## config.mk

```make
export PLATFORM = ihp-sg13g2
export DESIGN_NAME = id_ex_stage
export DESIGN_NICKNAME = d
export VERILOG_FILES = /design/src/rtl/id_ex_stage.sv
export SDC_FILE = /design/constraint.sdc
export NUM_CORES = 1
export LEC_CHECK = 0
export BUFFER_PORTS_ARGS = -buffer_cell sg13g2_buf_4
export CELL_PAD_IN_SITES_DETAIL_PLACEMENT = 1
export CELL_PAD_IN_SITES_GLOBAL_PLACEMENT = 1
export CORE_ASPECT_RATIO = 1.1
export CORE_MARGIN = 20
export CORE_UTILIZATION = 25
export CTS_BUF_LIST = sg13g2_buf_4
export CTS_CLUSTER_DIAMETER = 150
export CTS_CLUSTER_SIZE = 6
export DETAILED_ROUTE_END_ITERATION = 8
export GPL_ROUTABILITY_DRIVEN = 0
export PLACE_DENSITY = 0.58
export SLEW_MARGIN = 10
export SYNTH_ARGS = -nofsm -noshare
export SYNTH_HDL_FRONTEND = slang
export SYNTH_SLANG_ARGS = --single-unit
```

## constraint.sdc

```tcl
create_clock -name clk -period 1.7 [get_ports clk]
set_input_delay 0.34 -clock clk [delete_from_list [all_inputs] [get_ports clk]]
set_output_delay 0.34 -clock clk [all_outputs]
set_load 0.05 [all_outputs]
```

## src/rtl/id_ex_stage.sv

```systemverilog
// ID/EX pipeline register: captures decode, forwards EX/MEM and MEM/WB results into the ALU
// operands, and raises load_use with a bubble. Optional forwarding is enabled by ID_EX_FORWARD_EN.
module id_ex_stage #(
    parameter int         XLEN       = 32,
    parameter int         RA_W       = 5,
    parameter logic [3:0] BUBBLE_SEL = 4'b0000
) (
    input  logic            clk,
    input  logic            rst,
    input  logic            d_valid,
    input  logic [XLEN-1:0] d_pc,
    input  logic [XLEN-1:0] d_rs1_data,
    input  logic [XLEN-1:0] d_rs2_data,
    input  logic [XLEN-1:0] d_imm,
    input  logic [RA_W-1:0] d_rs1,
    input  logic [RA_W-1:0] d_rs2,
    input  logic [RA_W-1:0] d_rd,
    input  logic [3:0]      d_alu_sel,
    input  logic            d_sign,
    input  logic            d_shift,
    input  logic            d_use_pc,
    input  logic            d_use_imm,
    input  logic            d_reg_write,
    input  logic            d_mem_read,
    input  logic            d_mem_write,
    input  logic            stall,
    input  logic            flush,
    input  logic [RA_W-1:0] m_rd,
    input  logic            m_reg_write,
    input  logic [XLEN-1:0] m_result,
    input  logic [RA_W-1:0] w_rd,
    input  logic            w_reg_write,
    input  logic [XLEN-1:0] w_result,
    output logic [XLEN-1:0] alu_i_1,
    output logic [XLEN-1:0] alu_i_2,
    output logic [3:0]      alu_sel,
    output logic            alu_sign,
    output logic            alu_shift,
    output logic            e_valid,
    output logic [XLEN-1:0] e_pc,
    output logic [RA_W-1:0] e_rd,
    output logic            e_reg_write,
    output logic            e_mem_read,
    output logic            e_mem_write,
    output logic [XLEN-1:0] e_store_data,
    output logic            load_use
);

    typedef struct packed {
        logic            valid;
        logic [XLEN-1:0] pc;
        logic [XLEN-1:0] rs1_data;
        logic [XLEN-1:0] rs2_data;
        logic [XLEN-1:0] imm;
        logic [RA_W-1:0] rs1;
        logic [RA_W-1:0] rs2;
        logic [RA_W-1:0] rd;
        logic [3:0]      alu_sel;
        logic            sign;
        logic            shift;
        logic            use_pc;
        logic            use_imm;
        logic            reg_write;
        logic            mem_read;
        logic            mem_write;
    } ex_t;

    ex_t ex_q;
    ex_t ex_d;
    ex_t bubble;
    ex_t capture;

    logic [XLEN-1:0] fwd_rs1;
    logic [XLEN-1:0] fwd_rs2;
    logic            e_rd_hit;

    always_comb begin
        bubble         = '0;
        bubble.alu_sel = BUBBLE_SEL;
    end

    always_comb begin
        capture.valid     = d_valid;
        capture.pc        = d_pc;
        capture.rs1_data  = d_rs1_data;
        capture.rs2_data  = d_rs2_data;
        capture.imm       = d_imm;
        capture.rs1       = d_rs1;
        capture.rs2       = d_rs2;
        capture.rd        = d_rd;
        capture.alu_sel   = d_alu_sel;
        capture.sign      = d_sign;
        capture.shift     = d_shift;
        capture.use_pc    = d_use_pc;
        capture.use_imm   = d_use_imm;
        capture.reg_write = d_reg_write;
        capture.mem_read  = d_mem_read;
        capture.mem_write = d_mem_write;
    end

    // flush beats stall; a held slot keeps load_use asserted until stall drops
    always_comb begin
        ex_d = ex_q;
        if (flush) begin
            ex_d = bubble;
        end else if (stall) begin
            ex_d = ex_q;
        end else if (load_use) begin
            ex_d = bubble;
        end else begin
            ex_d = capture;
        end
    end

    always_ff @(posedge clk) begin
        if (rst) begin
            ex_q <= bubble;
        end else begin
            ex_q <= ex_d;
        end
    end

    // Operand source 0 is rs1, source 1 is rs2.
    generate
        for (genvar gi = 0; gi < 2; gi++) begin : g_fwd
            logic [XLEN-1:0] rf_val;
            logic [XLEN-1:0] fwd_val;

            assign rf_val = (gi == 0) ? ex_q.rs1_data : ex_q.rs2_data;
`ifdef ID_EX_FORWARD_EN
            logic [RA_W-1:0] src;

            assign src = (gi == 0) ? ex_q.rs1 : ex_q.rs2;

            // x0 never forwards; the younger EX/MEM result wins over MEM/WB
            always_comb begin
                fwd_val = rf_val;
                if (src != '0) begin
                    if (m_reg_write && (m_rd == src)) begin
                        fwd_val = m_result;
                    end else if (w_reg_write && (w_rd == src)) begin
                        fwd_val = w_result;
                    end
                end
            end
`else
            assign fwd_val = rf_val;
`endif
        end
    endgenerate

    assign fwd_rs1 = g_fwd[0].fwd_val;
    assign fwd_rs2 = g_fwd[1].fwd_val;

    assign e_rd_hit = (ex_q.rd != '0) && ((ex_q.rd == d_rs1) || (ex_q.rd == d_rs2));

`ifdef ID_EX_FORWARD_EN
    assign load_use = d_valid && ex_q.valid && ex_q.mem_read && e_rd_hit;
`else
    logic m_rd_hit;
    logic unused_nofwd;

    assign m_rd_hit = (m_rd != '0) && ((m_rd == d_rs1) || (m_rd == d_rs2));

    // Without bypasses any in-flight writer of a source register must drain;
    // MEM/WB is covered by register-file write-through.
    assign load_use = d_valid &&
                      ((ex_q.valid && ex_q.reg_write && e_rd_hit) ||
                       (m_reg_write && m_rd_hit));

    assign unused_nofwd = ^{ex_q.rs1, ex_q.rs2, m_result, w_rd, w_reg_write, w_result};
`endif

    assign alu_i_1      = ex_q.use_pc  ? ex_q.pc  : fwd_rs1;
    assign alu_i_2      = ex_q.use_imm ? ex_q.imm : fwd_rs2;
    assign e_store_data = fwd_rs2;
    assign alu_sel      = ex_q.alu_sel;
    assign alu_sign     = ex_q.sign;
    assign alu_shift    = ex_q.shift;
    assign e_valid      = ex_q.valid;
    assign e_pc         = ex_q.pc;
    assign e_rd         = ex_q.rd;
    assign e_reg_write  = ex_q.valid & ex_q.reg_write;
    assign e_mem_read   = ex_q.valid & ex_q.mem_read;
    assign e_mem_write  = ex_q.valid & ex_q.mem_write;

endmodule
```

==> impl_metrics.tcl, run 1 <==
set metrics [dict create \
    layout_commonest_cell "buf_4" \
    cts-root-buf "buf_4" \
    ys_warn_count 1 \
    fin_crit_ns 1.61 \
    dieWidth_microns 259 \
    clock_path_buffers 3 \
    core_sq_um 51100 \
    first_iter_violations 146 \
    fmax_ghz 0.620 \
    timing.slew.headroom_pct 88.3 \
    syn_avg_cell_area_sq_um 16.3 \
    synthTopCellsByArea "dfrbpq_1, o21ai_1, mux2_1" \
    wl_microns 36800 \
    cts.sinks 145 \
    synthCells 805 \
    ys_ff_latch 145 \
    area_growth_syn_to_layout_pct 45.6 \
    synth_cell_types 20 \
    hold_class "input pin to flop" \
    grt_setup_unrepaired "true" \
    syn_area_sq_um 13100 \
    grt_pass1_vias 7041 \
    numCtsBuffers 49 \
    path_clk_slew_ns 0.04 \
    tightest_slew_ns 0.293 \
    crit_path_end_kind "output port" \
    whs_ns 0.109 \
    drtPass1Iterations 4 \
    maxCapViolCount 0 \
    ctsHoldBuffers 0 \
    start_util_pct 25.7 \
    violations "max-fanout violations" \
    layout_common_cells "buf_4, inv_1, o21ai_1" \
    drive_gt1_share_pct 31.7 \
    die_h_microns 280 \
    crit_path_start_kind "flop" \
    finalSetupTns_ns 0 \
    fanout_violations 1 \
    power.density_nw_per_um2 403 \
    clk_latency_ns 0.40 \
    drc_errors 0 \
    cp.required_ns 1.36 \
    rows 62 \
    ant_nets 0 \
    cp_max_fo 5 \
    wl_per_cell_microns 28.8 \
    num_antenna_cells 0 \
    synth_top_area_share_pct 54.1 \
    routed-wl-metal3_microns 16400 \
    yosys.area.top_type "dfrbpq_1" \
    vias 6035 \
    cts_tree "done" \
    skew_ns 0.0104 \
    crit_arrival_ns 1.27 \
    htreeDepth 5 \
    io_pins 379 \
    track_usage_pct 6.68 \
    wl_metal2_microns 20400 \
    critPathKind "flop to output port" \
    dr.max_layer_used "Metal4" \
    fin_nets 1502 \
    viasPerCell 4.71 \
    post-route-period-util_pct 94.9 \
    grt_max_degree 17 \
    maxSlewViolCount 0 \
    setup_violations 0 \
    grt_pass1_wl_microns 53500 \
    dp_hpwl_microns 30400 \
    irDropWorstVdd_uv 19700 \
    p_leak_nw 2020 \
    postLayoutCoreUtil_pct 37.4 \
    yosysSeqAreaShare_pct 54.1 \
    power.total_mw 7.70 \
    final_hold_viol_count 0 \
    die-area_sq_um 72500 \
    status "complete, but fails checks" \
    portBuffers 308 \
    antenna_found_initial 0 \
    gr-total-overflow 0 \
    wl_metal4_microns 77 \
    taps 0 \
]
[cells in the mapped netlist]
master    instances
xor2_1           20
nand2_1         147
buf_1            96
or4_1             2
dfrbpq_1        145
buf_4             8
and2_1            3
buf_2             1
nand3_1           1
nor2_1            4
mux2_1           64
or3_1             2
nor3_1            6
o21ai_1         148
inv_1           146
tiehi             1
buf_16            7
buf_8             1
a22oi_1           2
or2_1             1
[flip-flops by register name (all words and copies together), names as in the netlist]
signal and flops:
e_rd 5, alu_sign 1, fwd_rs1 32, alu_shift 1
e_valid 1, alu_sel 4, e_pc 32, e_store_data 32
ex_q 37
[repair_timing]
| action | 4_1_cts | 5_1_grt |
|---|---|---|
| setup endpoints to repair | 8 | 16 |
| resized for setup | 5 | 6 |
| setup buffers | 0 | 4 |
| pin swaps | 0 | 7 |
[worst max-delay path: stages (launching register included)]
cell	delay, ns
dfrbpq_2	0.22
xor2_1	0.12
nor3_1	0.11
a22oi_1	0.11
or3_1	0.18
nand2_2	0.05
buf_8	0.09
[metal layers]
layer	track usage [%]	up-vias
Metal5	0	-
Metal4	0	0
Metal3	10.9	6
Metal2	16.4	2684
Metal1	-	3345
[layout make-up]
| class | count | area, sq um |
|---|---|---|
| tie cells | 145 | 1050 |
| fillers | 3632 | 32000 |
| clock inverters | 15 | 81.6 |
| clock buffers | 49 | 711 |
| repair buffers | 380 | 5290 |
| inverters | 146 | 795 |
| flip-flops and latches | 145 | 7110 |
| multi-input cells | 400 | 4080 |
[final timing paths]
path	startpoint	to	slack, ns	cells past startpoint
min reg2reg	fwd_rs1[2]$_SDFFE_PP0N_	fwd_rs1[2]$_SDFFE_PP0N_	0.29	2
max reg2reg	e_rd[1]$_SDFFE_PP0N_	e_rd[1]$_SDFFE_PP0N_	0.18	10
min	d_pc[20]	e_pc[20]$_SDFFE_PP0N_	0.11	3
max	e_rd[3]$_SDFFE_PP0N_	load_use	0.09	6
[kinds of logic (layout without fill, tap and decap cells)]
| family | Yosys count | count (layout) | share of synthesized area, % |
|---|---|---|---|
| buffers and inverters | 259 | 590 | 14.9 |
| AO/OA/AOI/OAI | 150 | 150 | 10.4 |
| XOR/XNOR | 20 | 20 | 2.21 |
| AND/OR/NAND/NOR | 166 | 166 | 9.52 |
| multiplexers | 64 | 64 | 8.84 |
| flip-flops | 145 | 145 | 54.1 |
| other | 1 | 145 | 0.0553 |
[power by group]
group	switching, mW	total, mW	internal, mW
Sequential	0.0490	4.79	4.74
Combinational	0.445	0.861	0.416
Clock	0.963	2.04	1.08
[stage by stage]
stage	std cells	area [sq um]	setup WS, ns
3_3_place_gp	1212	18300	0.0777
2_1_floorplan	949	14200	0.333
6_report	1280	19100	0.0863
3_5_place_dp	1212	18300	0.0686
5_1_grt	1280	19100	-0.0737
4_1_cts	1276	19100	-0.0287
No activity file was read; power rests on OpenSTA's default activity.
==> inputs of run 2 (changes only) <==
- CELL_PAD_IN_SITES_DETAIL_PLACEMENT: 1 -> 2
- CELL_PAD_IN_SITES_GLOBAL_PLACEMENT: 1 -> 2
- PLACE_DENSITY: 0.58 -> 0.7
==> run 2 against run 1 <==
  * The run still ends with max-fanout violations unresolved
  * First-iteration DRC count is 2.1% lower
  * Critical path type unchanged
  * Worst hold slack better by 0.0047 ns
  * Non-clock buffer count is 7 higher
  * Critical path depth stayed put
  * Routed wire length is 4.8% higher
==> impl_metrics.tcl, run 2 (synthesis results as in run 1) <==
set metrics [dict create \
    status "complete, but fails checks" \
    violations "max-fanout violations" \
    grt_setup_unrepaired "true" \
    grt_pass1_wl_microns 55300 \
    r2r_slack_ns 0.18 \
    metal2_usage_pct 17.2 \
    start_util_pct 25.7 \
    first_iter_violations 143 \
    r2r-start "e_rd[1]$_SDFFE_PP0N_" \
    design_area_sq_um 19100 \
    skew_ns 0.00792 \
    num_antenna_cells 0 \
    die-area_sq_um 72500 \
    clk_latency_ns 0.39 \
    placed_cell_area_sq_um 18200 \
    setup_slack_ns 0.0851 \
    hold_class "input pin to flop" \
    power.density_nw_per_um2 404 \
    largest_reg_flops 37 \
    cp-endpoint "load_use" \
    cts.sinks 145 \
    ctsHoldBuffers 0 \
    gr-total-overflow 0 \
    maxCapViolCount 0 \
    worstRegToRegCells 8 \
    fmax_ghz 0.619 \
    vias 6031 \
    post-route-period-util_pct 95.0 \
    die_h_microns 280 \
    layout_commonest_cell "buf_4" \
    path_clk_slew_ns 0.05 \
    metal4_usage_pct 0 \
    cts-root-buf "buf_4" \
    timing.slew.headroom_pct 89.0 \
    viasPerCell 4.69 \
    wl_per_cell_microns 30.0 \
    drc_errors 0 \
    ant_nets 0 \
    portBuffers 308 \
    irDropWorstVdd_uv 5550 \
    fanout_violations 1 \
    preCtsSetupSlack_ns -0.0321 \
    final_hold_viol_count 0 \
    fin_crit_ns 1.61 \
    clock_path_buffers 3 \
    cts_tree "done" \
    dieWidth_microns 259 \
    p_leak_nw 2080 \
    wl_microns 38600 \
    grt_max_degree 17 \
    rows 62 \
    global_route.usage.metal3_pct 11.1 \
    stdcell_count 1287 \
    top_register "ex_q" \
    tightest_slew_ns 0.276 \
    track_usage_pct 6.94 \
    htreeDepth 5 \
    cp_max_fo 5 \
    cp.required_ns 1.36 \
    place_inst 1222 \
    postLayoutCoreUtil_pct 37.4 \
    busiest_layer "Metal2" \
    r2r_end "ex_q[53]$_SDFFE_PP0N_" \
    grt_pass1_vias 7041 \
    antenna_found_initial 0 \
    critPathKind "flop to output port" \
    maxSlewViolCount 0 \
    dp_hpwl_microns 32200 \
    crit_path_start_kind "flop" \
    fin_nets 1509 \
    area_growth_syn_to_layout_pct 45.4 \
    numCtsBuffers 49 \
    crit_path_end_kind "output port" \
    crit_start "e_rd[2]$_SDFFE_PP0N_" \
    setup_violations 0 \
    io_pins 379 \
    layout_common_cells "buf_4, inv_1, o21ai_1" \
    crit_arrival_ns 1.27 \
    core_sq_um 51100 \
    drive_gt1_share_pct 30.8 \
    nFillCells 3522 \
    drtPass1Iterations 4 \
    taps 0 \
]
run 2: cell count changes in the layout (fill, tap and decap cells not counted), sizes merged:
cell	change
buf	+7
run 2: area by class of cell:
cell class / count / area [sq um] / share of cell area [%]
Clock buffer: 49 / 711 / 3.72
Sequential cell: 145 / 7120 / 37.3
Tie cell: 145 / 1050 / 5.51
Timing Repair Buffer: 387 / 5270 / 27.6
Multi-Input combinational cell: 400 / 4070 / 21.3
Clock inverter: 15 / 81.6 / 0.428
Inverter: 146 / 795 / 4.16
run 2: what timing repair did:
item / 4_1_cts / 5_1_grt
setup buffers: 0 / 1
resized for setup: 6 / 7
setup endpoints to repair: 12 / 39
pin swaps: 0 / 1
run 2: stage by stage:
step	setup TNS [ns]	hold slack (ns)	power (mW)
2_1_floorplan	0	0.260	5.29
3_3_place_gp	0	0.272	5.70
3_5_place_dp	-0.100	0.276	5.71
4_1_cts	0	0.0747	7.81
5_1_grt	-0.0441	0.0522	8.04
6_report	0	0.114	7.71
run 2: routing by layer:
layer / vias to the layer above / wire, microns
Metal5: - / 0
Metal4: 0 / 346
Metal3: 17 / 17000
Metal2: 2655 / 21300
Metal1: 3359 / -
run 2: power breakdown:
group	internal [mW]	switching, mW	total (mW)
logic	0.412	0.450	0.862
registers	4.74	0.0499	4.79
clock network	1.08	0.978	2.06
total	6.23	1.48	7.71
run 2: worst min-delay path by stage:
stage	startpoint	end	slack (ns)	cells after the start
floorplan	alu_sel[0]$_SDFFE_PP0N_	alu_sel[0]$_SDFFE_PP0N_	0.26	2
global placement	fwd_rs1[9]$_SDFFE_PP0N_	fwd_rs1[9]$_SDFFE_PP0N_	0.27	2
detailed placement	ex_q[43]$_SDFFE_PP0N_	ex_q[43]$_SDFFE_PP0N_	0.28	2
CTS	d_rs1_data[7]	fwd_rs1[7]$_SDFFE_PP0N_	0.07	3
global route	d_rs1_data[20]	fwd_rs1[20]$_SDFFE_PP0N_	0.05	3
finish	d_rs1_data[7]	fwd_rs1[7]$_SDFFE_PP0N_	0.11	3
run 2: critical path: stages, from the launching register on:
cell and delay (ns):
dfrbpq_2 0.23, xor2_1 0.12, nor3_1 0.10, a22oi_1 0.10, or3_1 0.17, nand2_1 0.07, buf_8 0.10
==> inputs of run 3 (changes only) <==
--- a/config.mk
+++ b/config.mk
@@ -10,5 +10,4 @@
 export CELL_PAD_IN_SITES_GLOBAL_PLACEMENT = 2
-export CORE_ASPECT_RATIO = 1.1
 export CORE_MARGIN = 20
-export CORE_UTILIZATION = 25
+export CORE_UTILIZATION = 30
 export CTS_BUF_LIST = sg13g2_buf_4
@@ -18,3 +17,3 @@
 export GPL_ROUTABILITY_DRIVEN = 0
-export PLACE_DENSITY = 0.7
+export PLACE_DENSITY = 0.82
 export SLEW_MARGIN = 10
==> constraint.sdc (replaced) <==
create_clock -name clk -period 1.7 [get_ports clk]
set_input_delay 0.085 -clock clk [delete_from_list [all_inputs] [get_ports clk]]
set_output_delay 0.085 -clock clk [all_outputs]
set_load 0.05 [all_outputs]
==> run 3 against run 2 <==
  * The run still ends with max-fanout violations unresolved
  * Utilization rose by 12 points
  * Via count grew 16%
  * Final area is 11% higher
  * Flip-flop and latch count did not move
  * Clock skew increased by 0.0080 ns
  * Clock-buffer cell count unchanged
  * First-iteration DRC count rose by 110%
  * Clock power about the same
==> impl_metrics.tcl, run 3 (synthesis results as in run 1) <==
set metrics [dict create \
    num_antenna_cells 0 \
    power.density_nw_per_um2 376 \
    clk_latency_ns 0.40 \
    rows 54 \
    die_h_microns 249 \
    grt_max_degree 17 \
    dieWidth_microns 249 \
    wl_microns 46300 \
    drive_gt1_share_pct 25.9 \
    area_growth_syn_to_layout_pct 61.6 \
    violations "max-fanout violations" \
    cts.sinks 145 \
    top_register "ex_q" \
    critPathKind "flop to flop" \
    clock_path_buffers 3 \
    portBuffers 308 \
    fin_nets 1645 \
    htreeDepth 5 \
    placed_cell_area_sq_um 18000 \
    nFillCells 2639 \
    p_leak_nw 1500 \
    tightest_slew_ns 0.285 \
    cp.required_ns 1.96 \
    drc_errors 0 \
    layout_commonest_cell "buf_4" \
    multi_input_area_sq_um 4070 \
    grt_pass1_wl_microns 67100 \
    die-area_sq_um 62100 \
    maxSlewViolCount 0 \
    irDropWorstVdd_uv 11300 \
    post-route-period-util_pct 90.9 \
    setup_violations 0 \
    antenna_found_initial 0 \
    layout_common_cells "buf_4, inv_1, o21ai_1" \
    gr-total-overflow 0 \
    cts_tree "done" \
    skew_ns 0.0159 \
    timing.slew.headroom_pct 88.6 \
    hold_class "input pin to flop" \
    start_util_pct 30.8 \
    path_clk_slew_ns 0.05 \
    io_pins 379 \
    taps 0 \
    cts-root-buf "buf_4" \
    final_hold_viol_count 0 \
    fanout_violations 1 \
    seq_area_sq_um 7100 \
    whs_ns 0.0542 \
    vias 6984 \
    largest_reg_flops 37 \
    first_iter_violations 300 \
    drtPass1Iterations 4 \
    numCtsBuffers 49 \
    maxCapViolCount 0 \
    fmax_ghz 0.647 \
    fin_crit_ns 1.55 \
    crit_path_end_kind "flop" \
    track_usage_pct 9.81 \
    wl_per_cell_microns 32.5 \
    dp_hpwl_microns 31600 \
    ant_nets 0 \
    crit_arrival_ns 1.81 \
    grt_setup_unrepaired "false" \
    cp_max_fo 8 \
    core_sq_um 42600 \
    crit_path_start_kind "flop" \
    viasPerCell 4.91 \
    finalSetupTns_ns 0 \
    post-cts-setup-buffers 0 \
    design_area_sq_um 21200 \
    status "complete, but fails checks" \
    grt_pass1_vias 7842 \
]
-- run 3: worst max-delay path, cell delays in order, from the launching register on --
cell and delay (ns):
dfrbpq_1 0.24, xor2_1 0.13, nor3_1 0.12, a22oi_1 0.11
or3_1 0.18, nand3_1 0.06, buf_4 0.12, buf_4 0.13
buf_1 0.19, o21ai_1 0.15
-- run 3: layout make-up --
class                   count  share of cell area (%)
repair buffers            523                    35.0
flip-flops and latches    145                    33.5
multi-input cells         400                    19.2
tie cells                 145                    4.96
inverters                 146                    3.74
clock buffers              49                    3.35
clock inverters            15                   0.385
-- run 3: path summary, 6_finish.rpt --
path                                             from                            end  slack [ns]  depth (start not counted)
worst min-delay path                      m_reg_write           e_valid$_SDFFE_PP0N_        0.05                          4
worst min register to register  ex_q[43]$_SDFFE_PP0N_          ex_q[43]$_SDFFE_PP0N_        0.29                          2
worst max register to register   e_rd[2]$_SDFFE_PP0N_  e_store_data[12]$_SDFFE_PP0N_        0.15                          9
worst max-delay path             e_rd[2]$_SDFFE_PP0N_  e_store_data[12]$_SDFFE_PP0N_        0.15                          9
-- run 3: what timing repair did --
| action | CTS | global route |
|---|---|---|
| gates resized for setup | 0 | 2 |
| hold endpoints to repair | 145 | 0 |
| hold buffers | 146 | 0 |
| endpoints found under the setup margin | 0 | 3 |
-- run 3: where the power goes --
group          internal (mW)  switching [mW]
clock network           1.08            1.01
registers               4.74          0.0564
logic                  0.575           0.528
-- run 3: metal layers --
metal	routed length, microns	GRT usage, %	share of wire [%]	vias up
Metal5	0	0	0	-
Metal4	1230	0.409	2.6	0
Metal3	17900	13.3	39	89
Metal2	27200	27.2	59	3256
Metal1	-	-	-	3639
-- run 3: stage by stage --
step / setup WS [ns] / total power, mW / cells / utilization (%)
6_report: 0.154 / 7.99 / 1423 / 49.8
5_1_grt: 0.00431 / 8.31 / 1423 / 49.8
4_1_cts: 0.122 / 8.00 / 1423 / 49.8
3_5_place_dp: 0.135 / 5.69 / 1213 / 42.3
3_3_place_gp: 0.224 / 5.67 / 1213 / 42.3
2_1_floorplan: 0.369 / 5.29 / 949 / -
